This design was run with a modified .lib file in place of the original IHP SG13G2 PDK's. Gate delays, capacitances and power were changed (see the excerpt below), so these are not the results of the original IHP SG13G2. The PDK's .lef, .gds and wire RC files are unchanged.

### src/rtl/ram_fifo_ctrl.sv
// FIFO controller driving an external dual-port RAM: port A pushes, port B pops.
// Holds the pointers, occupancy and status flags; the storage lives in the RAM.
module ram_fifo_ctrl #(
   parameter int DATA_WIDTH = 8,
   parameter int ADDR_WIDTH = 4,
   parameter int AFULL_LVL  = 12
) (
   input  logic                  clk,
   input  logic                  rst_n,
   input  logic                  wr_en,
   input  logic [DATA_WIDTH-1:0] wr_data,
   input  logic                  rd_en,
   output logic [DATA_WIDTH-1:0] rd_data,
   output logic                  rd_valid,
   output logic                  full,
   output logic                  empty,
   output logic                  almost_full,
   output logic [ADDR_WIDTH:0]   count,
   output logic                  overflow,
   output logic                  underflow,
   output logic                  ram_we_a,
   output logic [ADDR_WIDTH-1:0] ram_addr_a,
   output logic [DATA_WIDTH-1:0] ram_din_a,
   output logic                  ram_we_b,
   output logic [ADDR_WIDTH-1:0] ram_addr_b,
   output logic [DATA_WIDTH-1:0] ram_din_b,
   input  logic [DATA_WIDTH-1:0] ram_dout_b
);

   localparam logic [ADDR_WIDTH:0] DEPTH_V = {1'b1, {ADDR_WIDTH{1'b0}}};
   localparam logic [ADDR_WIDTH:0] AFULL_V = AFULL_LVL[ADDR_WIDTH:0];
   localparam logic [ADDR_WIDTH:0] ONE_V   = {{ADDR_WIDTH{1'b0}}, 1'b1};

   // Extra MSB on each pointer is the wrap bit, so full and empty stay distinct.
   logic [ADDR_WIDTH:0] wptr, rptr;
   logic                pop_ok, push_ok;

   assign count       = wptr - rptr;
   assign empty       = (count == '0);
   assign full        = (count == DEPTH_V);
   assign almost_full = (count >= AFULL_V);

   // A push into a full FIFO is fine when a pop frees the slot in the same cycle.
   assign pop_ok  = rd_en & ~empty;
   assign push_ok = wr_en & (~full | pop_ok);

   assign ram_we_a   = push_ok;
   assign ram_addr_a = wptr[ADDR_WIDTH-1:0];
   assign ram_din_a  = wr_data;
   assign ram_we_b   = 1'b0;
   assign ram_addr_b = rptr[ADDR_WIDTH-1:0];
   assign ram_din_b  = '0;
   assign rd_data    = ram_dout_b;

   always_ff @(posedge clk) begin
      if (!rst_n) begin
         wptr      <= '0;
         rptr      <= '0;
         rd_valid  <= 1'b0;
         overflow  <= 1'b0;
         underflow <= 1'b0;
      end else begin
         if (push_ok) wptr <= wptr + ONE_V;
         if (pop_ok)  rptr <= rptr + ONE_V;
         // RAM output is registered, so the popped word shows up one cycle later.
         rd_valid  <= pop_ok;
         overflow  <= overflow  | (wr_en & ~push_ok);
         underflow <= underflow | (rd_en & empty);
      end
   end

endmodule
### config.mk
export PLATFORM = ihp-sg13g2
export DESIGN_NAME = ram_fifo_ctrl
export DESIGN_NICKNAME = d
export VERILOG_FILES = /design/src/rtl/ram_fifo_ctrl.sv
export SDC_FILE = /design/constraint.sdc
export NUM_CORES = 1
export LEC_CHECK = 0
export ABC_AREA = 1
export CELL_PAD_IN_SITES_DETAIL_PLACEMENT = 0
export CELL_PAD_IN_SITES_GLOBAL_PLACEMENT = 1
export CORE_UTILIZATION = 43
export DETAILED_ROUTE_END_ITERATION = 10
export DONT_BUFFER_PORTS = 1
export GPL_TIMING_DRIVEN = 0
export LIB_FILES = /design/modified/sg13g2_stdcell_typ_1p20V_25C.lib
export PLACE_DENSITY_LB_ADDON = 0.1
export SETUP_SLACK_MARGIN = 0.3
export SLEW_MARGIN = 20
export SYNTH_ARGS = -nofsm -noshare
export SYNTH_HDL_FRONTEND = slang
export SYNTH_SLANG_ARGS = --single-unit
export TNS_END_PERCENT = 1
### constraint.sdc
create_clock -name clk -period 2.8 [get_ports clk]
set_input_delay 0.84 -clock clk [delete_from_list [all_inputs] [get_ports clk]]
set_output_delay 0.84 -clock clk [all_outputs]
set_load 0.05 [all_outputs]
### ihp-sg13g2_excerpts/config.mk
# From ihp-sg13g2/config.mk (excerpt)
# A value set with ?= is a default, which the design's own settings replace.
export DONT_USE_CELLS += \
sg13g2_lgcp_1 \
sg13g2_sighold \
sg13g2_slgcp_1 \
sg13g2_dfrbp_2
export IO_PLACER_V ?= Metal2
export IO_PLACER_H ?= Metal3
export MIN_ROUTING_LAYER    ?= Metal2
export MAX_ROUTING_LAYER    ?= Metal5
### ihp-sg13g2_excerpts/tech.lef
# From ihp-sg13g2/lef/sg13g2_tech.lef (excerpt)
LAYER Metal1
  TYPE ROUTING ;
  DIRECTION HORIZONTAL ;
  PITCH 0.42 ;
  WIDTH 0.16 ;
END Metal1
LAYER Metal2
  TYPE ROUTING ;
  DIRECTION VERTICAL ;
  PITCH 0.48 ;
  WIDTH 0.20 ;
END Metal2
LAYER Metal3
  TYPE ROUTING ;
  DIRECTION HORIZONTAL ;
  PITCH 0.42 ;
  WIDTH 0.20 ;
END Metal3
LAYER Metal4
  TYPE ROUTING ;
  DIRECTION VERTICAL ;
  PITCH 0.48 ;
  WIDTH 0.20 ;
END Metal4
LAYER Metal5
  TYPE ROUTING ;
  DIRECTION HORIZONTAL ;
  PITCH 0.42 ;
  WIDTH 0.20 ;
END Metal5
# From ihp-sg13g2/lef/sg13g2_stdcell.lef (excerpt)
SITE CoreSite
  CLASS CORE ;
  SIZE 0.48 BY 3.78 ;
END CoreSite
### ihp-sg13g2_excerpts/setRC.tcl
# From ihp-sg13g2/setRC.tcl (excerpt)
# Resistance in kohm and capacitance in pF, per um of wire. Final timing uses extracted values instead.
set_layer_rc -layer Metal2 -resistance 2.53519E-03 -capacitance 1.69121E-04
set_layer_rc -layer Metal3 -resistance 1.54329E-03 -capacitance 1.82832E-04
set_layer_rc -layer Metal4 -resistance 6.31424E-04 -capacitance 1.66454E-04
set_layer_rc -layer Metal5 -resistance 6.84051E-04 -capacitance 8.57431E-05
set_wire_rc -signal -resistance 2.07259E-03 -capacitance 1.73072E-04
set_wire_rc -clock -resistance 2.48603E-03 -capacitance 1.44812E-04
### ihp-sg13g2_excerpts/modified/cells.lib
/* Modified .lib (not the original IHP SG13G2 values) */
/* An excerpt, not the whole library; the values are the modified ones that the flow read. Cells:
   for some kinds of gate, the type with the most total area after synthesis of run 1. It also
   covers part of the worst setup path after layout of run 1. Some of that path's arcs have their
   delay table, with only the index points near the path's slews and loads. Where several tables fit
   an arc's edges, the slowest sets its delay; tables that set no delay on this path are left out.
   The other tables are samples, cut to their first index points. Other cells, attributes and tables
   are omitted. */
/* /design/modified/sg13g2_stdcell_typ_1p20V_25C.lib (modified) */
library (sg13g2_stdcell_typ_1p20V_25C) {
  delay_model : table_lookup;
  capacitive_load_unit (1,pf);
  leakage_power_unit : "1pW";
  time_unit : "1ns";
  voltage_unit : "1V";
  nom_voltage : 1.2;
  power_lut_template (POWER_7x7ds1) {
    variable_1 : input_transition_time;
    variable_2 : total_output_net_capacitance;
  }
  lu_table_template (TIMING_DELAY_7x7ds1) {
    variable_1 : input_net_transition;
    variable_2 : total_output_net_capacitance;
  }
  power_lut_template (passive_POWER_7x1ds1) {
    variable_1 : input_transition_time;
  }
  cell (sg13g2_a21o_2) {
    area : 14.5152;
    pin (X) {
      direction : "output";
      function : "((A1*A2)+B1)";
      max_capacitance : 0.6;
      timing () {
        related_pin : "B1";
        timing_sense : positive_unate;
        timing_type : combinational;
        when : "(A1 * !A2)";
        cell_rise (TIMING_DELAY_7x7ds1) {
          index_1 ("0.3294, 0.6408");
          index_2 ("0.0468, 0.078, 0.1296");
          values ( \
            "0.343135, 0.407302, 0.513194", \
            "0.427945, 0.492335, 0.595944" \
          );
        }
      }
    }
    pin (A1) {
      direction : "input";
      capacitance : 0.00417417;
      rise_capacitance : 0.00412508;
      fall_capacitance : 0.00422328;
    }
    pin (A2) {
      direction : "input";
      capacitance : 0.00416503;
      rise_capacitance : 0.00420401;
      fall_capacitance : 0.00412605;
    }
    pin (B1) {
      direction : "input";
      capacitance : 0.00395788;
      rise_capacitance : 0.00402519;
      fall_capacitance : 0.00389058;
    }
  }
  cell (sg13g2_a21oi_1) {
    area : 9.072;
    cell_leakage_power : 175.15;
    pin (Y) {
      direction : "output";
      function : "!((A1*A2)+B1)";
      max_capacitance : 0.3;
    }
    pin (A1) {
      direction : "input";
      capacitance : 0.00434004;
      rise_capacitance : 0.00429972;
      fall_capacitance : 0.00438036;
    }
    pin (A2) {
      direction : "input";
      capacitance : 0.00439127;
      rise_capacitance : 0.00445798;
      fall_capacitance : 0.00432455;
    }
    pin (B1) {
      direction : "input";
      capacitance : 0.00414474;
      rise_capacitance : 0.00424627;
      fall_capacitance : 0.00404322;
    }
  }
  cell (sg13g2_buf_1) {
    area : 7.2576;
    cell_leakage_power : 136.793;
    pin (X) {
      direction : "output";
      function : "A";
      max_capacitance : 0.3;
      timing () {
        related_pin : "A";
        timing_sense : positive_unate;
        timing_type : combinational;
        cell_rise (TIMING_DELAY_7x7ds1) {
          index_1 ("0.0186, 0.0966");
          index_2 ("0.001, 0.0234, 0.039");
          values ( \
            "0.054671, 0.126847, 0.17478", \
            "0.0912717, 0.164151, 0.212163" \
          );
        }
      }
      internal_power () {
        related_pin : "A";
        rise_power (POWER_7x7ds1) {
          index_1 ("0.0186, 0.0966");
          index_2 ("0.001, 0.0234, 0.039");
          values ( \
            "0.00525727, 0.00563447, 0.00562478", \
            "0.00500761, 0.00531678, 0.00538744" \
          );
        }
      }
    }
    pin (A) {
      direction : "input";
      capacitance : 0.00264817;
      rise_capacitance : 0.00268249;
      fall_capacitance : 0.00261384;
    }
  }
  cell (sg13g2_dfrbpq_1) {
    area : 48.9888;
    cell_leakage_power : 694.302;
    pin (Q) {
      direction : "output";
      function : "IQ";
      max_capacitance : 0.3;
    }
    pin (CLK) {
      direction : "input";
      capacitance : 0.00382216;
      rise_capacitance : 0.0040977;
      fall_capacitance : 0.00350069;
      internal_power () {
        rise_power (passive_POWER_7x1ds1) {
          index_1 ("0.0186, 0.0966");
          values ( \
            "0.00729089, 0.00703593" \
          );
        }
      }
    }
    pin (D) {
      direction : "input";
      capacitance : 0.00195908;
      rise_capacitance : 0.00194515;
      fall_capacitance : 0.00197301;
    }
    pin (RESET_B) {
      direction : "input";
      capacitance : 0.00701959;
      rise_capacitance : 0.00703329;
      fall_capacitance : 0.00700816;
    }
    ff (IQ,IQN) {
      clear : "RESET_B'";
      clocked_on : "CLK";
      next_state : "D";
    }
  }
  cell (sg13g2_dfrbpq_2) {
    area : 50.8032;
    pin (Q) {
      direction : "output";
      function : "IQ";
      max_capacitance : 0.6;
      timing () {
        related_pin : "CLK";
        timing_sense : non_unate;
        timing_type : rising_edge;
        cell_rise (TIMING_DELAY_7x7ds1) {
          index_1 ("0.0186, 0.0966, 0.174, 0.3294");
          index_2 ("0.001, 0.0468, 0.078");
          values ( \
            "0.224422, 0.320588, 0.378957", \
            "0.274738, 0.370892, 0.429217", \
            "0.309158, 0.405291, 0.463561", \
            "0.360601, 0.456691, 0.515045" \
          );
        }
      }
    }
    pin (CLK) {
      direction : "input";
      capacitance : 0.0038351;
      rise_capacitance : 0.00411112;
      fall_capacitance : 0.00351308;
    }
    pin (D) {
      direction : "input";
      capacitance : 0.00196413;
      rise_capacitance : 0.0019504;
      fall_capacitance : 0.00197787;
    }
    pin (RESET_B) {
      direction : "input";
      capacitance : 0.00708039;
      rise_capacitance : 0.00709469;
      fall_capacitance : 0.00706848;
    }
    ff (IQ,IQN) {
      clear : "RESET_B'";
      clocked_on : "CLK";
      next_state : "D";
    }
  }
  cell (sg13g2_inv_1) {
    area : 5.4432;
    cell_leakage_power : 49.7725;
    pin (Y) {
      direction : "output";
      function : "!(A)";
      max_capacitance : 0.3;
      timing () {
        related_pin : "A";
        timing_sense : negative_unate;
        timing_type : combinational;
        cell_rise (TIMING_DELAY_7x7ds1) {
          index_1 ("0.0186, 0.0966, 0.174");
          index_2 ("0.001, 0.0234, 0.039");
          values ( \
            "0.0240607, 0.0993294, 0.14992", \
            "0.0466051, 0.149033, 0.20164", \
            "0.0578674, 0.188405, 0.247147" \
          );
        }
      }
    }
    pin (A) {
      direction : "input";
      capacitance : 0.0030395;
      rise_capacitance : 0.00309435;
      fall_capacitance : 0.00298465;
    }
  }
  cell (sg13g2_nand2_1) {
    area : 7.2576;
    cell_leakage_power : 108.057;
    pin (Y) {
      direction : "output";
      function : "!(A*B)";
      max_capacitance : 0.3;
      timing () {
        related_pin : "A";
        timing_sense : negative_unate;
        timing_type : combinational;
        cell_rise (TIMING_DELAY_7x7ds1) {
          index_1 ("0.0186, 0.0966");
          index_2 ("0.001, 0.0234, 0.039");
          values ( \
            "0.039075, 0.1494, 0.223765", \
            "0.0751736, 0.222762, 0.299781" \
          );
        }
      }
    }
    pin (A) {
      direction : "input";
      capacitance : 0.00291479;
      rise_capacitance : 0.00295692;
      fall_capacitance : 0.00287266;
    }
    pin (B) {
      direction : "input";
      capacitance : 0.0030079;
      rise_capacitance : 0.00312699;
      fall_capacitance : 0.0028888;
    }
  }
  cell (sg13g2_nor2_1) {
    area : 7.2576;
    cell_leakage_power : 91.2159;
    pin (Y) {
      direction : "output";
      function : "!(A+B)";
      max_capacitance : 0.3;
      internal_power () {
        related_pin : "B";
        rise_power (POWER_7x7ds1) {
          index_1 ("0.0186, 0.0966, 0.174");
          index_2 ("0.001, 0.0234, 0.039");
          values ( \
            "0.00165321, 0.00196243, 0.00196429", \
            "0.00159147, 0.00177497, 0.00180125", \
            "0.00170552, 0.0017586, 0.00177269" \
          );
        }
      }
    }
    pin (A) {
      direction : "input";
      capacitance : 0.00349678;
      rise_capacitance : 0.00346401;
      fall_capacitance : 0.00352956;
    }
    pin (B) {
      direction : "input";
      capacitance : 0.00335692;
      rise_capacitance : 0.00344169;
      fall_capacitance : 0.00327214;
    }
  }
  cell (sg13g2_nor3_2) {
    area : 16.3296;
    pin (Y) {
      direction : "output";
      function : "!(A+B+C)";
      max_capacitance : 0.6;
      timing () {
        related_pin : "C";
        timing_sense : negative_unate;
        timing_type : combinational;
        cell_fall (TIMING_DELAY_7x7ds1) {
          index_1 ("0.0186, 0.0966, 0.174");
          index_2 ("0.001, 0.0468");
          values ( \
            "0.0267373, 0.0915473", \
            "0.0529364, 0.148182", \
            "0.0663565, 0.19056" \
          );
        }
      }
    }
    pin (A) {
      direction : "input";
      capacitance : 0.00662364;
      rise_capacitance : 0.006548;
      fall_capacitance : 0.00669929;
    }
    pin (B) {
      direction : "input";
      capacitance : 0.00661457;
      rise_capacitance : 0.00661267;
      fall_capacitance : 0.00661646;
    }
    pin (C) {
      direction : "input";
      capacitance : 0.00640763;
      rise_capacitance : 0.00660462;
      fall_capacitance : 0.00621062;
    }
  }
  cell (sg13g2_or2_1) {
    area : 9.072;
    cell_leakage_power : 139.023;
    pin (X) {
      direction : "output";
      function : "(A+B)";
      max_capacitance : 0.3;
      timing () {
        related_pin : "A";
        timing_sense : positive_unate;
        timing_type : combinational;
        cell_rise (TIMING_DELAY_7x7ds1) {
          index_1 ("0.0186, 0.0966");
          index_2 ("0.001, 0.0234, 0.039");
          values ( \
            "0.106533, 0.231224, 0.313313", \
            "0.176772, 0.302453, 0.384641" \
          );
        }
      }
    }
    pin (A) {
      direction : "input";
      capacitance : 0.00291312;
      rise_capacitance : 0.00290197;
      fall_capacitance : 0.00292426;
    }
    pin (B) {
      direction : "input";
      capacitance : 0.0027106;
      rise_capacitance : 0.00277177;
      fall_capacitance : 0.00264942;
    }
  }
  cell (sg13g2_tiehi) {
    area : 7.2576;
    cell_leakage_power : 44.7109;
    pin (L_HI) {
      direction : "output";
      function : "1";
    }
  }
  cell (sg13g2_xnor2_1) {
    area : 14.5152;
    cell_leakage_power : 196.715;
    pin (Y) {
      direction : "output";
      function : "!(A^B)";
      max_capacitance : 0.3;
      timing () {
        related_pin : "A";
        timing_sense : non_unate;
        timing_type : combinational;
        cell_rise (TIMING_DELAY_7x7ds1) {
          index_1 ("0.0966, 0.174, 0.3294");
          index_2 ("0.039, 0.0648, 0.108");
          values ( \
            "0.345944, 0.512665, 0.791328", \
            "0.377936, 0.544722, 0.823604", \
            "0.439531, 0.609598, 0.889212" \
          );
        }
      }
    }
    pin (A) {
      direction : "input";
      capacitance : 0.0069148;
      rise_capacitance : 0.00695563;
      fall_capacitance : 0.00687398;
    }
    pin (B) {
      direction : "input";
      capacitance : 0.00625862;
      rise_capacitance : 0.00628482;
      fall_capacitance : 0.00623242;
    }
  }
  cell (sg13g2_xor2_1) {
    area : 14.5152;
    pin (X) {
      direction : "output";
      function : "(A^B)";
      max_capacitance : 0.3;
      timing () {
        related_pin : "A";
        timing_sense : positive_unate;
        timing_type : combinational;
        when : "!B";
        cell_rise (TIMING_DELAY_7x7ds1) {
          index_1 ("0.0186, 0.0966, 0.174");
          index_2 ("0.001, 0.0234");
          values ( \
            "0.0804556, 0.230317", \
            "0.121746, 0.270848", \
            "0.149645, 0.29804" \
          );
        }
      }
    }
    pin (A) {
      direction : "input";
      capacitance : 0.00706668;
      rise_capacitance : 0.00715079;
      fall_capacitance : 0.00698256;
    }
    pin (B) {
      direction : "input";
      capacitance : 0.0063168;
      rise_capacitance : 0.00641663;
      fall_capacitance : 0.00621697;
    }
  }
}
(results with the modified .lib)
; ---- Yosys cells after proc, flatten, opt, wreduce, memory -nomap -nowiden
; Cells that the tools add are included.
[word_totals]
regBits = 13
out_inout_bits = 45
elab_cells = 21
[op_classes]
n_addsub = 3
order_cmp = 1
eq_ne = 1
bitwise_logic = 10
reduce_logical = 1
[op_table]
columns = operator, count
row1 = adder 5 x 1 -> 5 bit (second input constant), 2
row2 = == test 5 bit (second input constant), 1
row3 = >= comparator 5 x 4 -> 1 bit (second input constant), 1
row4 = logical NOT 5 bit, 1
row5 = subtractor 5 bit, 1
row6 = AND 1 bit, 4
row7 = NOT 1 bit, 3
row8 = bitwise OR 1 bit, 3

; ---- Longest topological paths before layout
; Gate-level depths: netlist of run 1.
[logic_depth]
depth_word = 9
depth_mapped = 14

; ---- Worst setup path before layout of run 1
; Ideal clock, no wire load.
[synth_timing]
path_type = register -> output
from = reg rptr[0]
to = out almost_full
arrival_ns = 1.877
required_ns = 1.960
slack_ns = 0.083
stages_incl_launch_ff = 7
n_path_buf = 0
cell_sequence = dfrbpq_1 inv_2 nor2_1 nor2_2 nor4_1 or2_1 a21o_1
[synth_between]
elab_chain_len = 2
[synth_lines]
columns = item, line_no
row1 = start: declaration, 35  ; logic [ADDR_WIDTH:0] wptr, rptr;
row2 = start signal: assignment, 64  ; if (pop_ok) rptr <= rptr + ONE_V;
row3 = subtractor 5 bit, 38  ; assign count = wptr - rptr;
row4 = via count[2], 18  ; output logic [ADDR_WIDTH:0] count,
row5 = >= comparator 5 x 4 -> 1 bit, 41  ; assign almost_full = (count >= AFULL_V);
row6 = end: declaration, 17  ; output logic almost_full,
; The timed path passes the listed nets, and every way through them passes these cells.

; ---- Worst setup path after layout of run 1
[layout_timing]
from = reg wptr[1]
to = out almost_full
[layout_between]
elab_chain_len = 2
[layout_lines]
columns = item, line_no
row1 = start: declaration, 35
row2 = start signal: assignment, 63  ; if (push_ok) wptr <= wptr + ONE_V;
row3 = subtractor 5 bit, 38
row4 = via count[4], 18
row5 = >= comparator 5 x 4 -> 1 bit, 41
; The timed path passes the listed nets, and every way through them passes these cells.

; ---- Cells and area after synthesis of run 1, for the excerpt's cell types
[synth_cell_usage]
columns = lib_cell, count, area_um2
row1 = dfrbpq_1, 13, 636.9
row2 = nor2_1, 36, 261.3
row3 = buf_1, 34, 246.8
row4 = xnor2_1, 10, 145.2
row5 = inv_1, 13, 70.8
row6 = nor3_2, 3, 49.0
row7 = nand2_1, 5, 36.3
row8 = xor2_1, 2, 29.0
row9 = a21oi_1, 2, 18.1
row10 = or2_1, 1, 9.1
row11 = tiehi, 1, 7.3
row12 = types not in the excerpt (11), 27, 263.1
row13 = all cells, 147, 1772.7

; ---- Worst setup path after layout of run 1, arc by arc
; With extracted wires. A load is pins plus wire; the timer also models wire resistance, so a delay can differ from the table's value at that load.
[layout_path_start]
path_type = register -> output
launch_clock_arrival_ns = 0.2139
[layout_arcs]
columns = lib_cell, arc, edges, wire_delay_in_ns, input_transition_ns, fanout, load_cap_pF, cell_delay_ns
row1 = dfrbpq_2, CLK->Q, rise->rise, 0.0000, 0.1090, 3, 0.0160, 0.3117
row2 = xor2_1, A->X, rise->rise, 0.0001, 0.0609, 2, 0.0116, 0.1731
row3 = nor2_2, B->Y, rise->fall, 0.0001, 0.1347, 2, 0.0107, 0.0827
row4 = nor3_2, B->Y, fall->rise, 0.0001, 0.0542, 2, 0.0124, 0.1556
row5 = nor3_2, C->Y, rise->fall, 0.0001, 0.1403, 1, 0.0072, 0.0755
row6 = nor2b_2, A->Y, fall->rise, 0.0000, 0.0602, 2, 0.0151, 0.1050
row7 = xnor2_1, A->Y, rise->rise, 0.0002, 0.1010, 3, 0.0675, 0.5304
row8 = a21o_2, B1->X, rise->rise, 0.0013, 0.6382, 1, 0.0529, 0.4395
[layout_capture]
arrival_ns = 2.0901
required_ns = 1.9600
slack_ns = -0.1301

(results with the modified .lib)
==> run metrics, run 1 <==
Final WS setup=-130 ps; Crit Path Class=reg -> out; area leader, netlist=dfrbpq_1; Routed Wire Length=3.96 mm; crit-path max FO=3; Yosys top cell area share=a little over a third; Core Rows=16; Power Density=roughly 240 nW/um^2; Max Fclk=about 0.34 GHz; via count=approximately 850; top-count cell post-synth=nor2_1; syn_area_per_cell=roughly 12 sq um; hold buffers post-CTS=0; crit path DAT=2090 ps; first-pass GRT wire length=5.71 mm; largest net degree at the start of global routing=9; Critical Path Start Type=register; total clock sinks=13; CP Cell Sequence=xor2_1 > nor2_2 > nor3_2 > nor3_2 > nor2b_2 > xnor2_1 > a21o_2; Rel. slew slack=approximately three quarters; # diodes=0; Final period util=105%; GRT Max-Usage Layer=Metal2; Layout fillers=about 240; Main synth FF type=dfrbpq_1; top-level I/O count=65; WL/cell=around 21 microns; grt Metal2 use=between 10 and 15%; GP Congestion=~0.51; Worst setup EP type=output port; max-slew violations=0; htree depth=1; routing usage on Metal3=8.93%; max_cap viols=0; cell class contributing the biggest share of worst-path delay=XOR/XNOR gates; R2R setup slack=110 ps; top cells by count, synth=36 x nor2_1, 34 x buf_1, 13 x dfrbpq_1, 13 x inv_1, 12 x nor3_1; mapped cell area=1770 sq um; Core ar.=around 3900 sq um; CP required=just under 2000 ps; CP bufs+invs=0; total gr overflow=0; Synth Instances=147; DRT Pass-1 Iters=4; root cell of the clock tree=buf_2; slowest stage cell, crit path=xnor2_1; CTS tree=done; all-layer global routing usage=5.34%; number of global-route vias before repair=a little over 900; synth top area cells=dfrbpq_1 36%, nor2_1 15%, buf_1 14%; DRC Markers=0; Worst Skew=between 10 and 15 ps; nets=208; Seq/Total Area, Yosys=between 30% and 40%; Cell Area, Placed=just under 2000 sq um; final antenna-violating net count=0; Area Growth Syn to Fin=22.3%; Skew-Pair Late Insertion Delay=210 ps; Multi-input gate area=~860 sq um; Worst-path clk slew=between 100 and 150 ps; Final Cell Area=roughly 2200 sq um; Post-DP HPWL=roughly 3.2 mm; post-synthesis register bit count=13; Num CTS Buffers=3; Via-to-Cell Ratio=around 4.6; setup violators final=2; Register Area=~650 sq um; Pleak=96.1 nW; max-fanout violation count=0; Peak VDD IR=around 0.0016 V; Crit path top cell by count=nor3_2; tapcells inserted=0; CP max stage delay=~530 ps; Distinct cells, synth=22; final critical-path required period=approximately 3000 ps; Starting Density=roughly 46%; post-layout util=a little under three fifths; grt Metal4 use=0%; Worst Hold Class=reg -> reg; Die X-Extent=99.2 microns; Yosys Warn Count=1; Chip Height=between 90 and 100 microns; clock buffer depth=2; status=finished with violations; initial antenna violation count=0; violated checks=negative setup slack; Port Buffers=0; RSZ-0062 raised after global routing=true; die area=roughly 10000 sq um; Hold Vio Cnt, Final=0; share of cells above drive strength 1=23.0%; Worst Tran Pin Value=roughly 640 ps; Starting DRT DRC Count=29
[timing repair]
action,4_1_cts,5_1_grt
pin swaps,7,12
setup buffers,10,5
setup endpoints to repair,12,12
resized for setup,9,12
[worst min-delay path: cells and delay by family, from the launching register on]
family | cells | cell delay (ps)
DFF | 1 | 310
and+or+nand+nor | 2 | 150
[per-layer routing]
| metal | vias up | share of wire [%] | wire [microns] |
|---|---|---|---|
| Metal1 | 482 | - | - |
| Metal2 | 361 | 51 | 2010 |
| Metal3 | 8 | 49 | 1920 |
| Metal4 | 0 | 0.73 | 29 |
| Metal5 | - | 0 | 0 |
[cells in the final DEF (no fill, tap or decap), drive strengths merged, types with 2 or more instances in the layout]
| cell | count |
|---|---|
| a21oi | 2 |
| buf | 54 |
| dfrbpq | 13 |
| inv | 15 |
| nand2 | 6 |
| nor2 | 41 |
| nor2b | 3 |
| nor3 | 15 |
| tiehi | 13 |
| tielo | 9 |
| xnor2 | 10 |
| xor2 | 2 |
[cells by family after synthesis]
| group | after synthesis | share of synthesized area (%) |
|---|---|---|
| buffers and inverters | 49 | 18.9 |
| flip-flops | 13 | 35.9 |
| AND/OR/NAND/NOR | 68 | 32.8 |
| other | 2 | 0.819 |
| AO/OA/AOI/OAI | 3 | 1.74 |
| XOR/XNOR | 12 | 9.83 |
[state kept, by name, indices dropped and copies added, names as in the netlist]
| signal | cells |
|---|---|
| wptr | 5 |
| rptr | 5 |
| underflow | 1 |
| overflow | 1 |
| rd_valid | 1 |
[report_power, final]
part	total, W	internal (W)	switching, W
Clock	0.0000796	0.0000317	0.0000478
Combinational	0.000259	0.0000542	0.000205
Sequential	0.000191	0.000177	0.0000146
Total	0.000529	0.000262	0.000267
[layout make-up]
class                   instances  area share, %
inverters                      15           4.10
tie cells                      22           7.36
flip-flops and latches         13           30.0
repair buffers                 16           5.52
clock buffers                   4           1.92
multi-input cells              83           39.7
plain buffers                  34           11.4
[final timing paths]
check	start	end	cells past startpoint
max	wptr[1]	almost_full	7
min	wptr[4]	wptr[4]	2
max reg2reg	wptr[1]	rptr[1]	12
min reg2reg	wptr[4]	wptr[4]	2
[stage by stage]
| step | setup TNS [ps] | hold WS [ps] | cells | setup slack [ps] | total power (W) |
|---|---|---|---|---|---|
| detailed placement | 0 | 461 | 168 | 39.1 | 0.000427 |
| global route | -759 | 539 | 187 | -254 | 0.000559 |
| CTS | -94.4 | 501 | 182 | -63.0 | 0.000518 |
| floorplan | 0 | 424 | 167 | 193 | 0.000403 |
| global placement | 0 | 449 | 167 | 47.0 | 0.000425 |
| finish | -230 | 491 | 187 | -130 | 0.000529 |
Note: power is estimated with default switching activity, not from simulation.
==> run 2: changes to the inputs <==
Settings changed: CORE_MARGIN from default to 24.
(results with the modified .lib)
==> run metrics, run 2 (synthesis gave the netlist of run 1 again) <==
routed wl Metal4=60 microns (was 29 microns); Area Growth Syn to Fin=20.5% (was 22.3%); crit-path max FO=3 (unchanged); Core Rows=16 (unchanged); R2R setup slack=200 ps (was 110 ps); most frequent cells in the layout=45 x buf_1, 21 x nor2_1, 20 x nor2_2 (was 48 x buf_1, 23 x nor2_1, 18 x nor2_2); share of cells above drive strength 1=23.4% (was 23.0%); Final period util=103% (was 105%); r2r endpoint=rptr[4] (was rptr[1]); status=finished with violations (unchanged); clock buffer depth=2 (unchanged); commonest non-fill, non-tap cell in the layout=buf_1 (unchanged); CP max stage delay=520 ps (was 530 ps); violated checks=negative setup slack (unchanged); Pwr Total=0.000520 W (was 0.000529 W); Critical Path Start Type=register (unchanged); WL/cell=23.6 microns (was 21.2 microns); total clock sinks=13 (unchanged); # diodes=0 (unchanged); cell class contributing the biggest share of worst-path delay=XOR/XNOR gates (unchanged); Die X-Extent=112 microns (was 99.2 microns); R2R Path Start=wptr[1] (unchanged); final critical-path required period=2880 ps (was 2930 ps); top-level I/O count=65 (unchanged); non-filler cells, final=184 (was 187); Starting Density=45.9% (unchanged); Worst Hold End=wptr[3] (was wptr[4]); Worst Skew=4.43 ps (was 12.5 ps); Crit path top cell by count=nor3_2 (unchanged); max-slew violations=0 (unchanged); all-layer global routing usage=4.68% (was 5.34%); Port Buffers=0 (unchanged); Peak VDD IR=0.00121 V (was 0.00163 V); CP required=1960 ps (about the same); setup violators final=2 (unchanged); tapcells inserted=0 (unchanged); final antenna-violating net count=0 (unchanged); slowest stage cell, crit path=xnor2_1 (unchanged); Core ar.=3860 sq um (unchanged); Starting DRT DRC Count=72 (was 29); via count=853 (was 851); Skew-Pair Late Insertion Delay=200 ps (was 210 ps); Metal3 wire length=2.24 mm (was 1.92 mm); largest net degree at the start of global routing=9 (unchanged); crit path DAT=2040 ps (was 2090 ps); Placed Cells=168 (unchanged); Via-to-Cell Ratio=4.64 (was 4.55); CP Cell Sequence=xor2_1 > nor2_2 > nor3_2 > nor3_2 > nor2b_2 > xnor2_1 > a21o_2 (unchanged); CTS tree=done (unchanged); Rel. slew slack=75.1% (was 74.5%); length of routed wiring on Metal2=2.05 mm (was 2.01 mm); nets=205 (was 208); Chip Height=112 microns (was 99.2 microns); max-fanout violation count=0 (unchanged); DRC Markers=0 (unchanged); Max Fclk=0.347 GHz (was 0.341 GHz); Hold Vio Cnt, Final=0 (unchanged); CP bufs+invs=0 (unchanged); Crit Path Class=reg -> out (unchanged); Worst-path clk slew=100 ps (was 110 ps); Post-DP HPWL=3.65 mm (was 3.15 mm); Routed Wire Length=4.35 mm (was 3.96 mm); Layout fillers=241 (was 244); first-pass GRT wire length=6.33 mm (was 5.71 mm); Hold Crit Start=wptr[3] (was wptr[4]); worst hold stages=2 (unchanged); number of global-route vias before repair=919 (was 907); max_cap viols=0 (unchanged); total gr overflow=0 (unchanged); DRT Pass-1 Iters=4 (unchanged); die area=12600 sq um (was 9840 sq um); biggest registers after layout=rptr: 5 flops, wptr: 5 flops (unchanged); Final WS setup=-82.1 ps (was -130 ps); htree depth=1 (unchanged); hold buffers post-CTS=0 (unchanged); Num CTS Buffers=3 (unchanged); Worst setup EP type=output port (unchanged); R2R depth=12 (unchanged); RSZ-0062 raised after global routing=true (unchanged); Worst Tran Pin Value=625 ps (was 638 ps); GP Congestion=0.611 (was 0.507); Worst Hold Class=reg -> reg (unchanged); Pleak=97.8 nW (was 96.1 nW); Power Density=244 nW/um^2 (about the same); root cell of the clock tree=buf_2 (unchanged); initial antenna violation count=0 (unchanged)
-- run 2: worst register-to-register path, stage by stage (launching register included) --
cell      delay (ps)
dfrbpq_2         310
xor2_1           190
nor2_2            90
nor3_2           130
nor3_2            70
nor2b_2           90
xnor2_1          520
nor2_2           410
nor2_2           280
inv_4            120
nor2_2           110
nor2_2            60
nor2_2            70
-- run 2: where the power goes --
group | switching, W | internal [W]
Sequential | 0.0000156 | 0.000177
Clock | 0.0000454 | 0.0000317
Combinational | 0.000200 | 0.0000503
-- run 2: metrics by stage --
step | hold slack, ps | TNS, ps | worst slack [ps] | area [sq um] | util [%]
floorplan | 424 | 0 | 193 | 1930 | -
global placement | 446 | 0 | 33.0 | 1930 | 50.0
detailed placement | 460 | 0 | 10.5 | 1940 | 50.1
CTS | 516 | -253 | -101 | 2060 | 53.2
global route | 534 | -575 | -238 | 2140 | 55.3
finish | 519 | -134 | -82.1 | 2140 | 55.3
-- run 2: repair_timing --
item | 4_1_cts | 5_1_grt
resized for setup | 7 | 14
setup buffers | 8 | 4
endpoints found under the setup margin | 12 | 12
pin swaps | 3 | 13
-- run 2: per-layer routing --
layer	share of wire (%)	global-route usage [%]
Metal4	1.4	0
Metal2	47	11.2
Metal5	0	0
Metal3	51	7.92
-- run 2: worst max-delay path by stage --
stage / end / cells after the start / startpoint / slack (ps)
6_report: almost_full / 7 / wptr[1] / -80
2_1_floorplan: almost_full / 7 / wptr[1] / 190
4_1_cts: almost_full / 7 / wptr[1] / -100
5_1_grt: almost_full / 7 / wptr[1] / -240
3_3_place_gp: almost_full / 7 / wptr[1] / 30
3_5_place_dp: almost_full / 7 / wptr[1] / 10
-- run 2: final cells by class --
cell class / instances / area (sq um) / share of cell area [%]
plain buffers: 34 / 247 / 11.6
clock buffers: 4 / 41.7 / 1.95
inverters: 15 / 90.7 / 4.25
multi-input cells: 83 / 851 / 39.8
flip-flops and latches: 13 / 648 / 30.3
tie cells: 22 / 160 / 7.48
repair buffers: 13 / 98.0 / 4.59
==> run 3: changes to the inputs <==
--- a/config.mk
+++ b/config.mk
@@ -8,7 +8,5 @@
 export ABC_AREA = 1
-export CELL_PAD_IN_SITES_DETAIL_PLACEMENT = 0
-export CELL_PAD_IN_SITES_GLOBAL_PLACEMENT = 1
-export CORE_MARGIN = 24
-export CORE_UTILIZATION = 43
+export CORE_AREA = 24 24 87 90
 export DETAILED_ROUTE_END_ITERATION = 10
+export DIE_AREA = 0 0 111 114
 export DONT_BUFFER_PORTS = 1
@@ -16,3 +14,2 @@
 export LIB_FILES = /design/modified/sg13g2_stdcell_typ_1p20V_25C.lib
-export PLACE_DENSITY_LB_ADDON = 0.1
 export SETUP_SLACK_MARGIN = 0.3
==> constraint.sdc (replaced) <==
create_clock -name clk -period 2.8 [get_ports clk]
set_input_delay 0.56 -clock clk [delete_from_list [all_inputs] [get_ports clk]]
set_output_delay 0.56 -clock clk [all_outputs]
set_load 0.05 [all_outputs]
(results with the modified .lib)
==> run metrics, run 3 (synthesis gave the netlist of run 1 again) <==
status=finished, final reports clean (was finished with violations); Skew-Pair Late Insertion Delay=220 ps (was 200 ps); WL/cell=22.9 microns (was 23.6 microns); Power Density=248 nW/um^2 (was 244 nW/um^2); max-fanout violation count=0 (unchanged); crit path DAT=2090 ps (was 2040 ps); number of global-route vias before repair=889 (was 919); Peak VDD IR=0.00160 V (was 0.00121 V); tapcells inserted=0 (unchanged); Worst Hold Class=reg -> reg (unchanged); Hold Vio Cnt, Final=0 (unchanged); Core Rows=16 (unchanged); setup violators final=0 (was 2); DRT Pass-1 Iters=4 (unchanged); largest net degree at the start of global routing=9 (unchanged); Routed Wire Length=4.37 mm (was 4.35 mm); R2R Path Start=wptr[1] (unchanged); clock buffer depth=2 (unchanged); Post-DP HPWL=3.58 mm (was 3.65 mm); most frequent cells in the layout=51 x buf_1, 32 x nor2_1, 13 x inv_1, 13 x tiehi, 11 x nor3_1 (was 45 x buf_1, 21 x nor2_1, 20 x nor2_2); Metal3 wire length=2.18 mm (was 2.24 mm); Core ar.=3800 sq um (was 3860 sq um); biggest registers after layout=rptr: 5 flops, wptr: 5 flops (unchanged); all-layer global routing usage=4.64% (was 4.68%); die area=12700 sq um (was 12600 sq um); CP startpoint=wptr[1] (unchanged); setup tns final=0 ps (was -134 ps); hold_ws=504 ps (was 519 ps); length of routed wiring on Metal2=2.12 mm (was 2.05 mm); total clock sinks=13 (unchanged); initial antenna violation count=0 (unchanged); root cell of the clock tree=buf_2 (unchanged); nets=212 (was 205); total gr overflow=0 (unchanged); commonest non-fill, non-tap cell in the layout=buf_1 (unchanged); DRC Markers=0 (unchanged); Pleak=93.6 nW (was 97.8 nW); top-level I/O count=65 (unchanged); R2R depth=13 (was 12); Starting DRT DRC Count=75 (was 72); CTS tree=done (unchanged); Critical Path Start Type=register (unchanged); Chip Height=114 microns (was 112 microns); first-pass GRT wire length=6.25 mm (was 6.33 mm); Num CTS Buffers=3 (unchanged); share of cells above drive strength 1=16.8% (was 23.4%); Rel. slew slack=73.4% (was 75.1%); final antenna-violating net count=0 (unchanged); GP Congestion=0.625 (was 0.611); r2r endpoint=rptr[2] (was rptr[4]); via count=897 (was 853); Final period util=94.8% (was 103%); CP required=2240 ps (was 1960 ps); worst hold stages=2 (unchanged); crit-path max FO=3 (unchanged); Area Growth Syn to Fin=21.1% (was 20.5%); Crit Path Class=reg -> out (unchanged); Via-to-Cell Ratio=4.70 (was 4.64); Max Fclk=0.377 GHz (was 0.347 GHz); htree depth=1 (unchanged); Worst Tran Pin Value=667 ps (was 625 ps); max_cap viols=0 (unchanged); Critical Path Sink=almost_full (unchanged); Die X-Extent=111 microns (was 112 microns); max-slew violations=0 (unchanged); Starting Density=46.6% (was 45.9%); Worst Skew=13.2 ps (was 4.43 ps); final critical-path required period=2650 ps (was 2880 ps); R2R setup slack=250 ps (was 200 ps); # diodes=0 (unchanged); RSZ-0062 raised after global routing=true (unchanged); routed wl Metal4=69 microns (was 60 microns); Worst setup EP type=output port (unchanged); Port Buffers=0 (unchanged); Worst-path clk slew=110 ps (was 100 ps)
[run 3: cell count changes in the layout (fill, tap and decap cells not counted), sizes merged]
cell and change:
buf +7
[run 3: what timing repair did]
item                                   4_1_cts  5_1_grt
hold buffers                                 0        0
setup endpoints to repair                   10       10
gates resized for setup                     13        0
pin swaps                                    4        7
endpoints found under the hold margin        0        0
setup buffers                               10        9
[run 3: power breakdown]
part | total [W] | internal, W | switching (W)
clock | 0.0000825 | 0.0000318 | 0.0000506
sequential | 0.000191 | 0.000176 | 0.0000144
combinational | 0.000258 | 0.0000539 | 0.000204
total | 0.000532 | 0.000262 | 0.000269
[run 3: final cells by class]
| cell class | instances | area, sq um |
|---|---|---|
| Sequential cell | 13 | 648 |
| Tie cell | 22 | 160 |
| Buffer | 34 | 247 |
| Multi-Input combinational cell | 83 | 811 |
| Clock buffer | 4 | 41.7 |
| Inverter | 15 | 88.9 |
| Fill cell | 239 | 1660 |
| Timing Repair Buffer | 20 | 151 |
[run 3: worst max-delay path, cell delays in order (launching register included)]
cell and delay [ps]:
dfrbpq_2 300, buf_1 100, inv_1 70, nor2_2 80
nor3_2 160, nor3_2 80, nor2b_2 90, xnor2_1 540
a21o_2 450
[run 3: metrics by stage]
| step | std cells | utilization [%] | power (W) | area (sq um) | worst slack, ps |
|---|---|---|---|---|---|
| 6_report | 191 | 56.4 | 0.000532 | 2150 | 146 |
| 5_1_grt | 191 | 56.4 | 0.000560 | 2150 | 28.3 |
| 4_1_cts | 182 | 54.7 | 0.000522 | 2080 | 135 |
| 3_5_place_dp | 168 | 50.6 | 0.000427 | 1930 | 40.9 |
| 3_3_place_gp | 167 | 50.4 | 0.000423 | 1920 | 112 |
| 2_1_floorplan | 167 | - | 0.000399 | 1920 | 363 |
[run 3: worst min path at each step]
stage / start / end / slack, ps
2_1_floorplan: wptr[4] / wptr[4] / 420
3_3_place_gp: wptr[4] / wptr[4] / 450
3_5_place_dp: wptr[4] / wptr[4] / 460
4_1_cts: wptr[4] / wptr[4] / 500
5_1_grt: rst_n / wptr[2] / 510
6_report: wptr[3] / wptr[3] / 500
[run 3: per-layer routing]
layer   part of all wire (%)  GRT usage (%)  up-vias
Metal4                   1.6              0        0
Metal5                     0              0        -
Metal3                    50           7.62       14
Metal1                     -              -      494
Metal2                    49           11.5      389
